The PDK used here is ASAP7 with modified .lib files: the timing, capacitance and power values were changed, while the .lef, .gds and wire RC files are unchanged. All results below are for the modified .lib, and differ from what the original PDK gives.

--- src/rtl/spi_read_seq.sv ---
// SPI NOR read sequencer (mode 0). It sends the read opcode and a 24-bit address,
// then streams len bytes back through a single-entry rd_valid/rd_ready holding register.
//
// state   | meaning
// IDLE    | no transfer; req_ready high
// CMD     | shifting out the 8-bit read opcode
// ADDR    | shifting out the 24-bit byte address, MSB first
// DATA    | clocking in data bytes; mosi held low
// HOLD    | cs_n high; waits the deselect time and for the last byte to drain
module spi_read_seq #(
  parameter int unsigned CLK_DIV = 2,
  parameter logic [7:0]  CMD     = 8'h03
) (
  input  logic        clk,
  input  logic        rst_n,
  input  logic        req_valid,
  output logic        req_ready,
  input  logic [23:0] req_addr,
  input  logic [7:0]  req_len,
  output logic        sclk,
  output logic        cs_n,
  output logic        mosi,
  input  logic        miso,
  output logic        rd_valid,
  output logic [7:0]  rd_data,
  input  logic        rd_ready,
  output logic        busy
);

  typedef enum logic [2:0] {
    ST_IDLE,
    ST_CMD,
    ST_ADDR,
    ST_DATA,
    ST_HOLD
  } state_t;

  localparam logic [7:0] DIV_LOAD = 8'(CLK_DIV - 1);

  state_t      state_q, state_d;
  logic [7:0]  div_q, div_d;
  logic        sclk_q, sclk_d;
  logic [4:0]  bit_q, bit_d;
  logic [31:0] tx_q, tx_d;
  logic [8:0]  byte_q, byte_d;
  logic [6:0]  rx_q, rx_d;
  logic [7:0]  rd_data_q, rd_data_d;
  logic        rd_valid_q, rd_valid_d;

  logic in_xfer;
  logic div_tc;
  logic accept;
  logic stall;

  assign in_xfer = (state_q == ST_CMD) || (state_q == ST_ADDR) || (state_q == ST_DATA);
  assign div_tc  = (div_q == 8'd0);
  assign accept  = req_valid && (state_q == ST_IDLE);
  // The first rise of a byte waits until the holding register has room.
  assign stall   = (state_q == ST_DATA) && !sclk_q && div_tc && (bit_q == 5'd7) &&
                   rd_valid_q && !rd_ready;

  always_ff @(posedge clk) begin
    if (!rst_n) begin
      state_q    <= ST_IDLE;
      div_q      <= 8'd0;
      sclk_q     <= 1'b0;
      bit_q      <= 5'd0;
      tx_q       <= 32'd0;
      byte_q     <= 9'd0;
      rx_q       <= 7'd0;
      rd_data_q  <= 8'd0;
      rd_valid_q <= 1'b0;
    end else begin
      state_q    <= state_d;
      div_q      <= div_d;
      sclk_q     <= sclk_d;
      bit_q      <= bit_d;
      tx_q       <= tx_d;
      byte_q     <= byte_d;
      rx_q       <= rx_d;
      rd_data_q  <= rd_data_d;
      rd_valid_q <= rd_valid_d;
    end
  end

  always_comb begin
    state_d    = state_q;
    div_d      = div_q;
    sclk_d     = sclk_q;
    bit_d      = bit_q;
    tx_d       = tx_q;
    byte_d     = byte_q;
    rx_d       = rx_q;
    rd_data_d  = rd_data_q;
    rd_valid_d = rd_valid_q && !rd_ready;

    case (state_q)
      ST_IDLE: begin
        if (accept) begin
          state_d = ST_CMD;
          tx_d    = {CMD, req_addr};
          byte_d  = (req_len == 8'd0) ? 9'd256 : {1'b0, req_len};
          bit_d   = 5'd7;
          div_d   = DIV_LOAD;
          sclk_d  = 1'b0;
        end
      end

      ST_CMD, ST_ADDR, ST_DATA: begin
        if (!div_tc) begin
          div_d = div_q - 8'd1;
        end else if (!sclk_q) begin
          if (!stall) begin
            sclk_d = 1'b1;
            div_d  = DIV_LOAD;
            if (state_q == ST_DATA) begin
              rx_d = {rx_q[5:0], miso};
              if (bit_q == 5'd0) begin
                rd_data_d  = {rx_q, miso};
                rd_valid_d = 1'b1;
              end
            end
          end
        end else begin
          // End of the high phase closes the bit.
          sclk_d = 1'b0;
          div_d  = DIV_LOAD;
          tx_d   = {tx_q[30:0], 1'b0};
          bit_d  = bit_q - 5'd1;
          if (bit_q == 5'd0) begin
            case (state_q)
              ST_CMD: begin
                state_d = ST_ADDR;
                bit_d   = 5'd23;
              end
              ST_ADDR: begin
                state_d = ST_DATA;
                bit_d   = 5'd7;
              end
              default: begin
                bit_d = 5'd7;
                if (byte_q == 9'd1) begin
                  state_d = ST_HOLD;
                end else begin
                  byte_d = byte_q - 9'd1;
                end
              end
            endcase
          end
        end
      end

      ST_HOLD: begin
        if (!div_tc) begin
          div_d = div_q - 8'd1;
        end else if (!rd_valid_q) begin
          state_d = ST_IDLE;
        end
      end

      default: begin
        state_d = ST_IDLE;
      end
    endcase
  end

  assign req_ready = (state_q == ST_IDLE);
  assign busy      = (state_q != ST_IDLE);
  assign sclk      = sclk_q;
  assign cs_n      = !in_xfer;
  assign mosi      = ((state_q == ST_CMD) || (state_q == ST_ADDR)) ? tx_q[31] : 1'b0;
  assign rd_valid  = rd_valid_q;
  assign rd_data   = rd_data_q;

endmodule

--- config.mk ---
export PLATFORM = asap7
export DESIGN_NAME = spi_read_seq
export DESIGN_NICKNAME = d
export VERILOG_FILES = /design/src/rtl/spi_read_seq.sv
export SDC_FILE = /design/constraint.sdc
export NUM_CORES = 1
export LEC_CHECK = 0
export BUFFER_PORTS_ARGS = -buffer_cell BUFx3_ASAP7_75t_R
export CAP_MARGIN = 30
export CORE_UTILIZATION = 46
export CORNER = TC
export CTS_CLUSTER_SIZE = 30
export DETAILED_ROUTE_END_ITERATION = 8
export PLACE_DENSITY = 0.74
export SETUP_SLACK_MARGIN = 15.0
export SYNTH_ARGS = -nofsm -noshare
export SYNTH_HDL_FRONTEND = slang
export SYNTH_SLANG_ARGS = --single-unit
export TC_NLDM_LIB_FILES = /design/modified/asap7sc7p5t_AO_RVT_TT_nldm_211120.lib /design/modified/asap7sc7p5t_INVBUF_RVT_TT_nldm_220122.lib /design/modified/asap7sc7p5t_OA_RVT_TT_nldm_211120.lib /design/modified/asap7sc7p5t_SIMPLE_RVT_TT_nldm_211120.lib /design/modified/asap7sc7p5t_SEQ_RVT_TT_nldm_220123.lib
--- constraint.sdc ---
# times in ps, capacitances in fF
create_clock -name clk -period 360 [get_ports clk]
set_clock_uncertainty 15 [all_clocks]
set_input_delay 54 -clock clk [delete_from_list [all_inputs] [get_ports clk]]
set_output_delay 54 -clock clk [all_outputs]
set_load 1 [all_outputs]
--- asap7_excerpts/config.mk ---
# Excerpt of asap7/config.mk
# The design's config.mk overrides what is set with ?=.
export DONT_USE_CELLS          = *x1p*_ASAP7* *xp*_ASAP7*
export DONT_USE_CELLS          += SDF* ICG*
export IO_PLACER_H             ?= M4
export IO_PLACER_V             ?= M5
export PLACE_DENSITY ?= 0.60
export MIN_ROUTING_LAYER       ?= M2
export MIN_CLK_ROUTING_LAYER   ?= M4
export MAX_ROUTING_LAYER       ?= M7
--- asap7_excerpts/tech.lef ---
# Excerpt of asap7/lef/asap7_tech_1x_201209.lef
LAYER M2
  TYPE ROUTING ;
  DIRECTION HORIZONTAL ;
  WIDTH 0.018 ;
  PITCH 0.045 0.036 ;
END M2
LAYER M3
  TYPE ROUTING ;
  DIRECTION VERTICAL ;
  PITCH 0.036 ;
  WIDTH 0.018 ;
END M3
LAYER M4
  TYPE ROUTING ;
  DIRECTION HORIZONTAL ;
  PITCH 0.048 ;
  WIDTH 0.024 ;
END M4
LAYER M5
  TYPE ROUTING ;
  DIRECTION VERTICAL ;
  PITCH 0.048 ;
  WIDTH 0.024 ;
END M5
LAYER M6
  TYPE ROUTING ;
  DIRECTION HORIZONTAL ;
  PITCH 0.064 ;
  WIDTH 0.032 ;
END M6
LAYER M7
  TYPE ROUTING ;
  DIRECTION VERTICAL ;
  PITCH 0.064 ;
  WIDTH 0.032 ;
  TYPE ROUTING ;
  DIRECTION VERTICAL ;
END M7
# Excerpt of asap7/lef/asap7sc7p5t_28_R_1x_220121a.lef
SITE asap7sc7p5t
  CLASS CORE ;
  SIZE 0.054 BY 0.270 ;
END asap7sc7p5t
--- asap7_excerpts/setRC.tcl ---
# Excerpt of asap7/setRC.tcl
# kohm/um and fF/um, for estimates until the routed wires are extracted.
set_layer_rc -layer M2 -resistance 4.62311E-02 -capacitance 1.84542E-01
set_layer_rc -layer M3 -resistance 3.63251E-02 -capacitance 1.53955E-01
set_layer_rc -layer M4 -resistance 2.03083E-02 -capacitance 1.89434E-01
set_layer_rc -layer M5 -resistance 1.93005E-02 -capacitance 1.71593E-01
set_layer_rc -layer M6 -resistance 1.18619E-02 -capacitance 1.76146E-01
set_layer_rc -layer M7 -resistance 1.25311E-02 -capacitance 1.47030E-01
set_wire_rc -signal -resistance 3.23151E-02 -capacitance 1.73323E-01
set_wire_rc -clock -resistance 5.13971E-02 -capacitance 1.44549E-01
--- asap7_excerpts/modified/cells.lib ---
/* Modified .lib (not the original ASAP7 values) */
/* Excerpt of the modified library that the flow read. It holds, for a selection of cell families,
   the type with the most instances after synthesis (run 1). It also covers part of the worst setup
   path after layout (run 1). Delay tables are given for some arcs of that path, cut to the rows and
   columns near its slews and loads. Where several tables fit an arc's edges, the slowest sets its
   delay; tables that set no delay on this path are left out. Further tables are examples, with
   their first few index points only. All files have the units and conditions of the first.
   Everything else is left out. */
/* /design/modified/asap7sc7p5t_AO_RVT_TT_nldm_211120.lib (modified) */
library (asap7sc7p5t_AO_RVT_TT_nldm_211120) {
  delay_model : table_lookup;
  capacitive_load_unit (1,ff);
  leakage_power_unit : "1pW";
  time_unit : "1ps";
  voltage_unit : "1V";
  nom_voltage : 0.7;
  lu_table_template (delay_template_7x7_x1) {
    variable_1 : input_net_transition;
    variable_2 : total_output_net_capacitance;
  }
  power_lut_template (power_template_7x7_x1) {
    variable_1 : input_transition_time;
    variable_2 : total_output_net_capacitance;
  }
  cell (AOI211x1_ASAP7_75t_R) {
    area : 0.17496;
    leakage_power () {
      value : 204.002;
    }
    pin (Y) {
      direction : output;
      function : "(!A1 * !B * !C) + (!A2 * !B * !C)";
      max_capacitance : 46.08;
      timing () {
        related_pin : "B";
        timing_sense : negative_unate;
        timing_type : combinational;
        when : "(!A1 * A2 * !C)";
        cell_rise (delay_template_7x7_x1) {
          index_1 ("5, 10");
          index_2 ("0.72, 1.44, 2.88");
          values ( \
            "11.2721, 14.9621, 22.2562", \
            "12.3585, 16.0725, 23.3999" \
          );
        }
      }
      internal_power () {
        related_pin : "C";
        when : "(!A1 * !A2 * !B)";
        rise_power (power_template_7x7_x1) {
          index_1 ("5, 10");
          index_2 ("0.72, 1.44, 2.88");
          values ( \
            "0.246411, 0.249645, 0.252472", \
            "0.240384, 0.243505, 0.248219" \
          );
        }
      }
    }
    pin (A1) {
      direction : input;
      capacitance : 0.689936;
    }
    pin (A2) {
      direction : input;
      capacitance : 0.760249;
    }
    pin (B) {
      direction : input;
      capacitance : 0.739764;
    }
    pin (C) {
      direction : input;
      capacitance : 0.80992;
    }
  }
}
/* /design/modified/asap7sc7p5t_INVBUF_RVT_TT_nldm_220122.lib (modified) */
library (asap7sc7p5t_INVBUF_RVT_TT_nldm_211120) {
  lu_table_template (delay_template_7x7_x1) {
    variable_1 : input_net_transition;
    variable_2 : total_output_net_capacitance;
  }
  cell (BUFx2_ASAP7_75t_R) {
    area : 0.0729;
    leakage_power () {
      value : 185.539;
    }
    pin (Y) {
      direction : output;
      function : "A";
      max_capacitance : 92.16;
    }
    pin (A) {
      direction : input;
      capacitance : 0.609078;
    }
  }
  cell (BUFx3_ASAP7_75t_R) {
    area : 0.08748;
    pin (Y) {
      direction : output;
      function : "A";
      max_capacitance : 92.16;
      timing () {
        related_pin : "A";
        timing_sense : positive_unate;
        timing_type : combinational;
        cell_rise (delay_template_7x7_x1) {
          index_1 ("40, 80");
          index_2 ("46.08, 92.16");
          values ( \
            "47.2864, 80.8247", \
            "51.3196, 84.8848" \
          );
        }
      }
    }
    pin (A) {
      direction : input;
      capacitance : 0.717733;
    }
  }
  cell (INVx1_ASAP7_75t_R) {
    area : 0.04374;
    leakage_power () {
      value : 92.5974;
    }
    pin (Y) {
      direction : output;
      function : "!A";
      max_capacitance : 46.08;
    }
    pin (A) {
      direction : input;
      capacitance : 0.750113;
    }
  }
  cell (INVx3_ASAP7_75t_R) {
    area : 0.0729;
    pin (Y) {
      direction : output;
      function : "!A";
      max_capacitance : 92.16;
      timing () {
        related_pin : "A";
        timing_sense : negative_unate;
        timing_type : combinational;
        cell_rise (delay_template_7x7_x1) {
          index_1 ("5, 10, 20");
          index_2 ("11.52, 23.04");
          values ( \
            "16.6575, 29.8808", \
            "18.2407, 31.5279", \
            "21.4761, 34.7428" \
          );
        }
      }
    }
    pin (A) {
      direction : input;
      capacitance : 2.1379;
    }
  }
}
/* /design/modified/asap7sc7p5t_OA_RVT_TT_nldm_211120.lib (modified) */
library (asap7sc7p5t_OA_RVT_TT_nldm_211120) {
  lu_table_template (delay_template_7x7_x1) {
    variable_1 : input_net_transition;
    variable_2 : total_output_net_capacitance;
  }
  power_lut_template (power_template_7x7_x1) {
    variable_1 : input_transition_time;
    variable_2 : total_output_net_capacitance;
  }
  cell (OA211x2_ASAP7_75t_R) {
    area : 0.11664;
    leakage_power () {
      value : 335.906;
    }
    pin (Y) {
      direction : output;
      function : "(A1 * B * C) + (A2 * B * C)";
      max_capacitance : 92.16;
      timing () {
        related_pin : "C";
        timing_sense : positive_unate;
        timing_type : combinational;
        when : "(A1 * A2 * B)";
        cell_fall (delay_template_7x7_x1) {
          index_1 ("10, 20");
          index_2 ("1.44, 2.88");
          values ( \
            "25.1211, 27.7722", \
            "27.3676, 30.0158" \
          );
        }
      }
      internal_power () {
        related_pin : "C";
        when : "(!A1 * A2 * B)";
        rise_power (power_template_7x7_x1) {
          index_1 ("5, 10, 20");
          index_2 ("1.44, 2.88");
          values ( \
            "0.207994, 0.214826", \
            "0.205816, 0.212802", \
            "0.204264, 0.210714" \
          );
        }
      }
    }
    pin (A1) {
      direction : input;
      capacitance : 0.551544;
    }
    pin (A2) {
      direction : input;
      capacitance : 0.584106;
    }
    pin (B) {
      direction : input;
      capacitance : 0.445008;
    }
    pin (C) {
      direction : input;
      capacitance : 0.457033;
    }
  }
}
/* /design/modified/asap7sc7p5t_SIMPLE_RVT_TT_nldm_211120.lib (modified) */
library (asap7sc7p5t_SIMPLE_RVT_TT_nldm_211120) {
  lu_table_template (delay_template_7x7_x1) {
    variable_1 : input_net_transition;
    variable_2 : total_output_net_capacitance;
  }
  cell (AND2x2_ASAP7_75t_R) {
    area : 0.08748;
    leakage_power () {
      value : 251.64;
    }
    pin (Y) {
      direction : output;
      function : "(A * B)";
      max_capacitance : 92.16;
    }
    pin (A) {
      direction : input;
      capacitance : 0.463993;
    }
    pin (B) {
      direction : input;
      capacitance : 0.505269;
    }
  }
  cell (AND2x4_ASAP7_75t_R) {
    area : 0.1458;
    pin (Y) {
      direction : output;
      function : "(A * B)";
      max_capacitance : 184.32;
      timing () {
        related_pin : "A";
        timing_sense : positive_unate;
        timing_type : combinational;
        cell_fall (delay_template_7x7_x1) {
          index_1 ("40, 80, 160");
          index_2 ("11.52, 23.04");
          values ( \
            "21.5455, 26.8067", \
            "26.9695, 32.3158", \
            "34.701, 40.1151" \
          );
        }
      }
    }
    pin (A) {
      direction : input;
      capacitance : 0.981907;
    }
    pin (B) {
      direction : input;
      capacitance : 0.94696;
    }
  }
  cell (NAND2x1_ASAP7_75t_R) {
    area : 0.08748;
    leakage_power () {
      value : 149.626;
    }
    pin (Y) {
      direction : output;
      function : "(!A) + (!B)";
      max_capacitance : 46.08;
      timing () {
        related_pin : "B";
        timing_sense : negative_unate;
        timing_type : combinational;
        cell_fall (delay_template_7x7_x1) {
          index_1 ("80, 160, 320");
          index_2 ("0.72, 1.44");
          values ( \
            "8.46998, 11.3356", \
            "10.2132, 14.1089", \
            "11.4495, 16.8285" \
          );
        }
      }
    }
    pin (A) {
      direction : input;
      capacitance : 1.0892;
    }
    pin (B) {
      direction : input;
      capacitance : 1.08936;
    }
  }
  cell (NOR2x1_ASAP7_75t_R) {
    area : 0.08748;
    leakage_power () {
      value : 212.543;
    }
    pin (Y) {
      direction : output;
      function : "(!A * !B)";
      max_capacitance : 46.08;
      timing () {
        related_pin : "A";
        timing_sense : negative_unate;
        timing_type : combinational;
        cell_rise (delay_template_7x7_x1) {
          index_1 ("5, 10");
          index_2 ("0.72, 1.44");
          values ( \
            "4.84299, 6.30702", \
            "5.62759, 7.10318" \
          );
        }
      }
    }
    pin (A) {
      direction : input;
      capacitance : 1.06144;
    }
    pin (B) {
      direction : input;
      capacitance : 1.07821;
    }
  }
  cell (OR5x1_ASAP7_75t_R) {
    area : 0.11664;
    leakage_power () {
      value : 124.452;
    }
    pin (Y) {
      direction : output;
      function : "(A) + (B) + (C) + (D) + (E)";
      max_capacitance : 46.08;
      timing () {
        related_pin : "A";
        timing_sense : positive_unate;
        timing_type : combinational;
        cell_rise (delay_template_7x7_x1) {
          index_1 ("5, 10, 20");
          index_2 ("0.72, 1.44, 2.88");
          values ( \
            "9.26313, 11.0757, 14.4045", \
            "10.2328, 12.031, 15.3501", \
            "12.0862, 13.871, 17.1779" \
          );
        }
      }
    }
    pin (A) {
      direction : input;
      capacitance : 0.444328;
    }
    pin (B) {
      direction : input;
      capacitance : 0.403914;
    }
    pin (C) {
      direction : input;
      capacitance : 0.402485;
    }
    pin (D) {
      direction : input;
      capacitance : 0.403027;
    }
    pin (E) {
      direction : input;
      capacitance : 0.435112;
    }
  }
  cell (XNOR2x2_ASAP7_75t_R) {
    area : 0.16038;
    leakage_power () {
      value : 328.786;
    }
    pin (Y) {
      direction : output;
      function : "(A * B) + (!A * !B)";
      max_capacitance : 92.16;
      timing () {
        related_pin : "A";
        timing_sense : positive_unate;
        timing_type : combinational;
        when : "B";
        cell_rise (delay_template_7x7_x1) {
          index_1 ("5, 10");
          index_2 ("1.44, 2.88, 5.76");
          values ( \
            "20.3331, 23.7646, 29.6576", \
            "21.4052, 24.8363, 30.7304" \
          );
        }
      }
    }
    pin (A) {
      direction : input;
      capacitance : 0.787851;
    }
    pin (B) {
      direction : input;
      capacitance : 0.761682;
    }
  }
}
/* /design/modified/asap7sc7p5t_SEQ_RVT_TT_nldm_220123.lib (modified) */
library (asap7sc7p5t_SEQ_RVT_TT_nldm_220123) {
  lu_table_template (delay_template_7x7) {
    variable_1 : input_net_transition;
    variable_2 : total_output_net_capacitance;
  }
  power_lut_template (passive_power_template_7x1) {
    variable_1 : input_transition_time;
  }
  cell (DFFHQNx1_ASAP7_75t_R) {
    area : 0.2916;
    leakage_power () {
      value : 585.829;
    }
    pin (QN) {
      direction : output;
      function : "IQN";
      max_capacitance : 46.08;
      timing () {
        related_pin : "CLK";
        timing_sense : non_unate;
        timing_type : rising_edge;
        cell_fall (delay_template_7x7) {
          index_1 ("10, 20");
          index_2 ("2.88, 5.76, 11.52");
          values ( \
            "41.8713, 50.4458, 64.678", \
            "44.1285, 52.705, 66.9423" \
          );
        }
      }
    }
    pin (CLK) {
      direction : input;
      capacitance : 0.512715;
      internal_power () {
        when : "(!D * !QN)";
        fall_power (passive_power_template_7x1) {
          index_1 ("5, 10");
          values ( \
            "0.631221, 0.627446" \
          );
        }
      }
    }
    pin (D) {
      direction : input;
      capacitance : 0.603528;
    }
    ff (IQN,IQNN) {
      clocked_on : "CLK";
      next_state : "!D";
    }
  }
}
Results with the modified .lib:
# Word level (Yosys, flattened, before mapping)
# Cells that the tools add are included.
# word_totals
output_inout_bits	14
elab_cells	104
ff_bits	74
# classes
muxes	45
bitwise	2
n_addsub	3
reduce_logical	28
n_eq_ne	17
# ops
op	count
32-bit 2-to-1 mux	3
32-bit one-hot mux with 2 select lines	1
9-bit 2-to-1 mux	7
8-bit 2-to-1 mux	5
5-bit 2-to-1 mux	5
8-bit one-hot mux with 3 select lines	1
3-bit 2-to-1 mux	7
9-bit one-hot mux with 2 select lines	1
8-bit zero test	2
2-bit != test, second input constant	8
7-bit AND reduction	2
1-bit 2-to-1 mux	11
5-bit one-hot mux with 2 select lines	1
9-bit by 1-bit == test with 1-bit output, second input constant	1
3-bit one-hot mux with 3 select lines	1
9-bit by 1-bit subtractor with 9-bit output, second input constant	1
4-bit != test, second input constant	2
4-bit AND reduction	2
8-bit by 1-bit subtractor with 8-bit output, second input constant	1
1-bit logical AND	7
3-bit by 2-bit == test with 1-bit output, second input constant	2
3-bit one-hot mux with 2 select lines	1
6-bit AND reduction	1
3-bit nonzero test	2
16 further kinds	20

# Longest topological paths before layout
# Gate-level depths: netlist (run 1).
# logic_depth
ltp_word	10
mapped_depth	9
mapped_depth_nobuf	6

# Worst setup path before layout (run 1)
# OpenSTA, ideal clock, no wires.
# synth_path
kind	register -> register
from	register state_q[1]
to	register rd_data_q[7], in the netlist rd_data[7]
setup_time_ps	10.1
setup_slack_ps	170.3
period_less_slack_ps	189.7
t_required_ps	334.9
path_buffers	3
stages_incl_launch_ff	10
t_arrival_ps	164.6
path_cell_list	DFFHQNx1 > NAND2x2 > AND2x4 > INVx3 > BUFx6f > OR5x1 > BUFx3 > BUFx3 > NAND2x1 > OA211x2
# synth_between
elab_chain_len	8
word_cells_on_any_way	11
cone_classes	3 x eq/ne; 1 x bitwise; 7 x reduce/logical
# synth_lines
element	line_no	rtl
from (decl)	40	state_t state_q, state_d;
from (signal assigned)	74	state_q <= state_d;
3-bit by 2-bit == test with 1-bit output	59, 97, 116	
1-bit logical AND (4 in series)	59	assign stall = (state_q == ST_DATA) && !sclk_q && div_tc && (bit_q == 5'd7) &&
1-bit logical AND	60	rd_valid_q && !rd_ready;
1-bit inverter (no line)	n/a	
6-bit AND reduction (no line) (*)	n/a	
to (signal assigned)	81	rd_data_q <= rd_data_d;
to (decl)	47	logic [7:0] rd_data_q, rd_data_d;
# Every way passes the cells marked *; elsewhere a longest branch is shown, timed or not.
# A chain may end at the register's enable or synchronous reset.

# Worst setup path in the final report (run 1)
# layout_path
from	register state_q[2]
to	register tx_q[4]
# layout_between
elab_chain_len	4
word_cells_on_any_way	12
cone_classes	6 x eq/ne; 1 x mux; 5 x reduce/logical
# layout_lines
element	line_no	rtl
3-bit by 1-bit == test with 1-bit output, or another cell as far along	97	case (state_q)
3-bit OR reduction / 1-bit logical AND (equally long branches)	97, 57	
2-bit != test (no line), or another cell as far along	n/a	
4-bit AND reduction (no line)	n/a	
to (signal assigned)	78	tx_q <= tx_d;
to (decl)	44	logic [31:0] tx_q, tx_d;
# Several ways; a longest one is shown, not always the timed one.

# Cells and area after synthesis (run 1), for the excerpt's cell types
# synth_cells_by_type
lib_cell	count	area_um2
DFFHQNx1	74	21.578
NAND2x1	49	4.287
OA211x2	46	5.365
INVx1	38	1.662
AOI211x1	30	5.249
BUFx2	28	2.041
AND2x2	16	1.400
XNOR2x2	12	1.925
NOR2x1	11	0.962
OR5x1	8	0.933
BUFx3	7	0.612
INVx3	2	0.146
AND2x4	1	0.146
other types (22)	114	12.860
all cells	436	59.166

# Worst setup path after layout (run 1), arc by arc
# Loads are pin plus wire capacitance. Wire resistance can move a delay away from a plain table lookup.
# layout_launch
kind	register -> register
launch_clock_arrival_ps	34.0
# layout_path_arcs
lib_cell	arc	edge_in_out	wire_delay_in_ps	in_slew_ps	load_fF	arc_delay_ps
DFFHQNx1	CLK->QN	rise->fall	0.0	13.5	10.38	61.7
AND2x4	A->Y	fall->fall	1.7	61.4	13.48	24.3
INVx3	A->Y	fall->rise	0.7	17.0	14.59	23.0
BUFx3	A->Y	rise->rise	0.9	42.4	50.42	36.2
NAND2x1	B->Y	rise->fall	28.2	124.5	0.69	9.3
OA211x2	C->Y	fall->fall	0.1	13.3	0.85	24.8
AOI211x1	B->Y	fall->rise	0.1	9.8	0.67	12.0
# layout_capture
t_arrival_ps	257.1
t_required_ps	369.7
setup_slack_ps	112.6

Results with the modified .lib:
==> results of run 1 <==
stage by stage:
stage / utilization [%] / hold slack, ps / power, W / cell area, µm²
after detailed placement: 50.8 / 25.7 / 0.00123 / 63.5
after floorplan: - / 23.7 / 0.00119 / 59.2
final: 52.0 / 21.4 / 0.00138 / 65.0
after CTS: 52.0 / 20.7 / 0.00139 / 65.0
after global routing: 52.0 / 20.2 / 0.00143 / 65.0
after global placement: 50.8 / 25.7 / 0.00122 / 63.5
flip-flops by register name, summed over array words and instances, names as in the netlist:
name / count
tx_q: 32
byte_q: 9
sclk: 1
state_q: 3
rd_valid: 1
rd_data: 8
bit_q: 5
div_q: 8
rx_q: 7
path summary, 6_finish.rpt:
| kind | start | end | slack (ps) | cells after the start |
|---|---|---|---|---|
| max | state_q[2]$_SDFFE_PN0P_ | tx_q[4]$_SDFFE_PN0P_ | 113 | 6 |
| min | req_len[6] | byte_q[6]$_SDFFE_PN0P_ | 21 | 3 |
| max reg2reg | state_q[2]$_SDFFE_PN0P_ | tx_q[4]$_SDFFE_PN0P_ | 113 | 6 |
| min reg2reg | tx_q[24]$_SDFFE_PN0P_ | tx_q[24]$_SDFFE_PN0P_ | 26 | 1 |
critical path: stages (launching register included):
cell and delay [ps]:
DFFHQNx1 62, AND2x4 24, INVx3 23, BUFx3 36, NAND2x1 9, OA211x2 25, AOI211x1 12
layout make-up:
class / count / area share, %
multi-input combinational: 286 / 50.7
sequential: 74 / 33.2
timing repair buffer: 54 / 7.27
tap: 82 / 3.68
inverter: 40 / 2.78
clock buffer: 10 / 1.91
clock inverter: 4 / 0.449
metal layers:
| layer | up-vias | routed length, µm |
|---|---|---|
| M2 | 2229 | 410 |
| M7 | - | 0 |
| M1 | 1629 | - |
| M4 | 45 | 83 |
| M3 | 176 | 520 |
| M6 | 0 | 0 |
| M5 | 0 | 40 |
placed cells by master, fill, tap and decap left out, types with 4 or more instances in the layout:
master	n
OR3x1	7
XNOR2x2	12
NAND2x1	49
AO21x1	12
AOI221x1	4
OA21x2	22
BUFx4	9
BUFx3	54
AOI211x1	30
NOR2x1	11
AOI21x1	8
AND3x1	11
OAI21x1	6
OR4x1	6
INVx1	38
INVx3	4
AO32x1	4
AND4x1	13
AND2x2	16
OR5x1	8
AND5x1	6
OA211x2	46
DFFHQNx1	74
kinds of logic (layout without fill, tap and decap cells):
logic type | count (synthesis) | count (layout) | synth area share [%]
flops | 74 | 74 | 36.5
compound gates | 137 | 137 | 30.0
xor+xnor | 13 | 13 | 3.52
simple gates | 136 | 136 | 22.2
buf+inv | 76 | 108 | 7.79
power breakdown:
part	internal, W	total [W]	switching (W)
logic	0.000369	0.000723	0.000355
clock network	0.0000699	0.000163	0.0000935
registers	0.000422	0.000498	0.0000758
==> results.sh, run 1 <==
export IMPL_status="complete, no violations"
export IMPL_grt_max_degree=58
export IMPL_synth_cell_types=35
export IMPL_async_flop_share_pct=0
export IMPL_cts_sinks=74
export IMPL_drtPass1Iterations=3
export IMPL_ys_flop_type="DFFHQNx1"
export IMPL_syn_to_final_growth_pct=9.88
export IMPL_min_period_over_period_pct=68.7
export IMPL_finalNetCount=502
export IMPL_drc=0
export IMPL_maxSlewViolCount=0
export IMPL_synth_most_common_cell="DFFHQNx1"
export IMPL_cap_viol_max_count=0
export IMPL_ys_top_cells_by_count="DFFHQNx1 (74), NAND2x1 (49), OA211x2 (46)"
export IMPL_ys_seq_elements=74
export IMPL_max_slew_margin_pct=61.0
export IMPL_syn_area_per_cell_um2=0.136
export IMPL_use_m4_pct=2.75
export IMPL_place_ws_ps=125
export IMPL_antennaDiodeCount=0
export IMPL_drtIter0Drc=143
export IMPL_hold_path_class="primary input to flip-flop"
export IMPL_root_buffer="BUFx4"
export IMPL_cts_buffers=9
export IMPL_grtUsagem3_pct=14.4
export IMPL_start_kind="flip-flop"
export IMPL_postCtsResizedCells=0
export IMPL_instances_no_fill=550
export IMPL_setup_worst_path_end_class="flip-flop"
export IMPL_fin_ws_ps=113
export IMPL_viasPerCell=7.42
export IMPL_critPathMaxFanout=57
export IMPL_cts_tree="done"
export IMPL_chipHeight_um=13.3
export IMPL_multi_input_area_um2=33.0
export IMPL_vias=4079
export IMPL_worst_pin_slew_ps=125
export IMPL_grt_pass1_vias=3889
export IMPL_hpwl_um=708
export IMPL_fp_row_count=41
export IMPL_start_util_pct=47.4
export IMPL_power_per_cell_area_mw_per_mm2=21300
export IMPL_grt_pass1_wl_mm=1.75
export IMPL_synth_top_cells_by_area="DFFHQNx1 (36%), OA211x2 (9.1%), AOI211x1 (8.9%), NAND2x1 (7.2%), OA21x2 (3.8%)"
export IMPL_io_buffers=50
export IMPL_regArea_um2=21.6
export IMPL_period_needed_ps=247
export IMPL_clk_path_buf_depth=2
export IMPL_yosysTopAreaCell="DFFHQNx1"
export IMPL_nFillCells=598
export IMPL_htree_levels=3
export IMPL_grt_usage_pct=7.46
export IMPL_ctsHoldBuffers=0
export IMPL_grt_setup_unrepaired="no"
export IMPL_gr_usage_m2_pct=16.7
export IMPL_gr_total_overflow=0
export IMPL_post_place_cells=536
export IMPL_io_pins=51
export IMPL_clk_latency_ps=34
export IMPL_synthesis_nets=473
export IMPL_fmax_mhz=4040
export IMPL_crit_required_ps=370
export IMPL_yosysTopAreaCellShare_pct=36.5
export IMPL_wirelength_mm=1.05
export IMPL_gp_congestion=0.530
export IMPL_p_leak_nw=108
export IMPL_ant_nets=0
export IMPL_syn_area_um2=59.2
export IMPL_clk_pin_slew_worst_paths_ps=14
export IMPL_yosys_warnings=1
export IMPL_syn_instance_count=436
export IMPL_tns_ps=0
export IMPL_grt_busiest_layer="M2"
export IMPL_hold_viol=0
export IMPL_wl_per_cell_um=1.92
export IMPL_dieWidth_um=13.3
export IMPL_crit_arrival_ps=257
export IMPL_crit_type="flip-flop to flip-flop"
export IMPL_die_area_um2=178
export IMPL_ys_seq_area_share_pct=36.5
export IMPL_setup_violations_final=0
export IMPL_coreArea_um2=125
export IMPL_ir_drop_mv=10.3
export IMPL_layout_drive_gt1_share_pct=38.0
export IMPL_postCtsSetupRepairBufs=0
(Power assumes the default switching activity.)
==> run 2, diff against run 1 <==
clock period = 230 ps   (was 360 ps; I/O delays follow)
Results with the modified .lib:
==> run 2 against run 1 <==
Critical path depth down 1. Largest power group unchanged. Total power up 61%. Sequential power up 54%. Count of clock-buffer cells in the layout up 2. Largest cell class unchanged. Highest routed layer unchanged. Worst setup slack worse by 91 ps. Die area unchanged. Wire length up 0.95%.
==> results.sh, run 2 (synthesized netlist as in run 1, its figures left out) <==
export IMPL_status="complete, no violations"
export IMPL_wirelength_mm=1.06
export IMPL_crit_slowest_cell="DFFHQNx2"
export IMPL_grt_usage_pct=7.53
export IMPL_drtPass1Iterations=4
export IMPL_most_common_layout_cells="DFFHQNx1 (71), BUFx3 (61), NAND2x1 (49), OA211x2 (46), INVx1 (38)"
export IMPL_hpwl_um=731
export IMPL_htree_levels=3
export IMPL_cts_buffers=9
export IMPL_min_period_over_period_pct=90.7
export IMPL_drtIter0Drc=67
export IMPL_chipHeight_um=13.3
export IMPL_dpl_cell_area_um2=64.3
export IMPL_dieWidth_um=13.3
export IMPL_coreArea_um2=125
export IMPL_crit_arrival_ps=159
export IMPL_period_needed_ps=209
export IMPL_fp_row_count=41
export IMPL_crit_required_ps=181
export IMPL_critPathMaxFanout=22
export IMPL_antennaDiodeCount=0
export IMPL_crit_type="flip-flop to output pin"
export IMPL_tns_ps=0
export IMPL_grt_pass1_vias=3867
export IMPL_worst_pin_slew_ps=73.9
export IMPL_clk_pin_slew_worst_paths_ps=14
export IMPL_top_regs="tx_q (32), byte_q (9)"
export IMPL_grt_max_degree=48
export IMPL_io_pins=51
export IMPL_wl_per_cell_um=1.90
export IMPL_slowest_delay_ps=46
export IMPL_gp_congestion=0.565
export IMPL_final_cell_area_um2=66.3
export IMPL_maxSlewViolCount=0
export IMPL_max_slew_margin_pct=76.9
export IMPL_start_kind="flip-flop"
export IMPL_largest_register_ffs=32
export IMPL_nFillCells=637
export IMPL_ctsHoldBuffers=0
export IMPL_die_area_um2=178
export IMPL_power_per_cell_area_mw_per_mm2=33500
export IMPL_clk_latency_ps=35
export IMPL_fmax_mhz=4790
export IMPL_drc=0
export IMPL_registers_top_by_ff_count="tx_q"
export IMPL_gr_total_overflow=0
export IMPL_setup_worst_path_end_class="output pin"
export IMPL_io_buffers=50
export IMPL_cts_sinks=74
export IMPL_ir_drop_mv=16.3
export IMPL_layout_drive_gt1_share_pct=40.1
export IMPL_cts_tree="done"
export IMPL_hold_viol=0
export IMPL_crit_chain="NAND2x2 > AND2x4 > INVx3 > BUFx4f > BUFx3"
export IMPL_grt_pass1_wl_mm=1.77
export IMPL_vias=4026
export IMPL_cap_viol_max_count=0
export IMPL_grt_setup_unrepaired="no"
export IMPL_start_util_pct=47.4
export IMPL_viasPerCell=7.18
export IMPL_root_buffer="BUFx4"
export IMPL_clk_path_buf_depth=2
export IMPL_hold_path_class="primary input to flip-flop"
export IMPL_mostFrequentLayoutCell="DFFHQNx1"
export IMPL_finalNetCount=512
export IMPL_setup_violations_final=0
export IMPL_p_leak_nw=111
export IMPL_syn_to_final_growth_pct=12.0
export IMPL_hold_ws_ps=1.59
export IMPL_ant_nets=0
[run 2: cell count changes in the layout (fill, tap and decap cells not counted), sizes merged]
cell  change
INV       -1
BUF      +12
[run 2: worst max-delay path, delay by kind of cell, from the launching register on]
family / cells / cell delay (ps)
DFF: 1 / 46
buffers and inverters: 3 / 43
and+or+nand+nor: 2 / 30
[run 2: repair_timing]
item | CTS | global route
setup buffers | 2 | 0
pin swaps | 0 | 0
hold endpoints to repair | 0 | 0
endpoints found under the setup margin | 1 | 1
gates cloned | 0 | 0
resized for setup | 2 | 2
[run 2: power breakdown]
group          switching [W]  leakage (nW)  internal (W)
logic               0.000575          65.7      0.000606
clock network       0.000147          3.04      0.000126
registers           0.000108          42.6      0.000661
[run 2: layout make-up]
| class | instances | area, µm² | share of cell area (%) |
|---|---|---|---|
| repair buffers | 64 | 5.74 | 8.67 |
| flip-flops and latches | 74 | 21.6 | 32.6 |
| clock inverters | 3 | 0.233 | 0.352 |
| inverters | 40 | 1.81 | 2.73 |
| clock buffers | 12 | 1.49 | 2.24 |
| multi-input cells | 286 | 33.0 | 49.8 |
| well taps | 82 | 2.39 | 3.61 |
[run 2: per-stage QoR]
step	worst slack, ps	util [%]	power [W]	std cells
floorplan	40.3	-	0.00186	436
global placement	21.2	51.5	0.00194	544
detailed placement	18.4	51.5	0.00195	544
CTS	19.1	53.0	0.00223	561
global route	15.8	53.0	0.00230	561
finish	21.4	53.0	0.00222	561
[run 2: path summary, 6_finish.rpt]
path | start | endpoint | slack (ps) | depth (start not counted)
max | state_q[1]$_SDFFE_PN0P_ | cs_n | 21 | 5
min reg2reg | tx_q[25]$_SDFFE_PN0P_ | tx_q[25]$_SDFFE_PN0P_ | 26 | 1
max reg2reg | state_q[1]$_SDFFE_PN0P_ | tx_q[21]$_SDFFE_PN0P_ | 22 | 6
min | req_len[6] | byte_q[6]$_SDFFE_PN0P_ | 2 | 3
[run 2: layer usage]
layer | routed length [µm] | track usage [%] | vias up
M7 | 0 | 0 | -
M6 | 0 | 0 | 0
M5 | 40 | 3.15 | 0
M4 | 65 | 2.30 | 48
M3 | 534 | 14.8 | 155
M2 | 423 | 16.6 | 2173
M1 | - | - | 1650
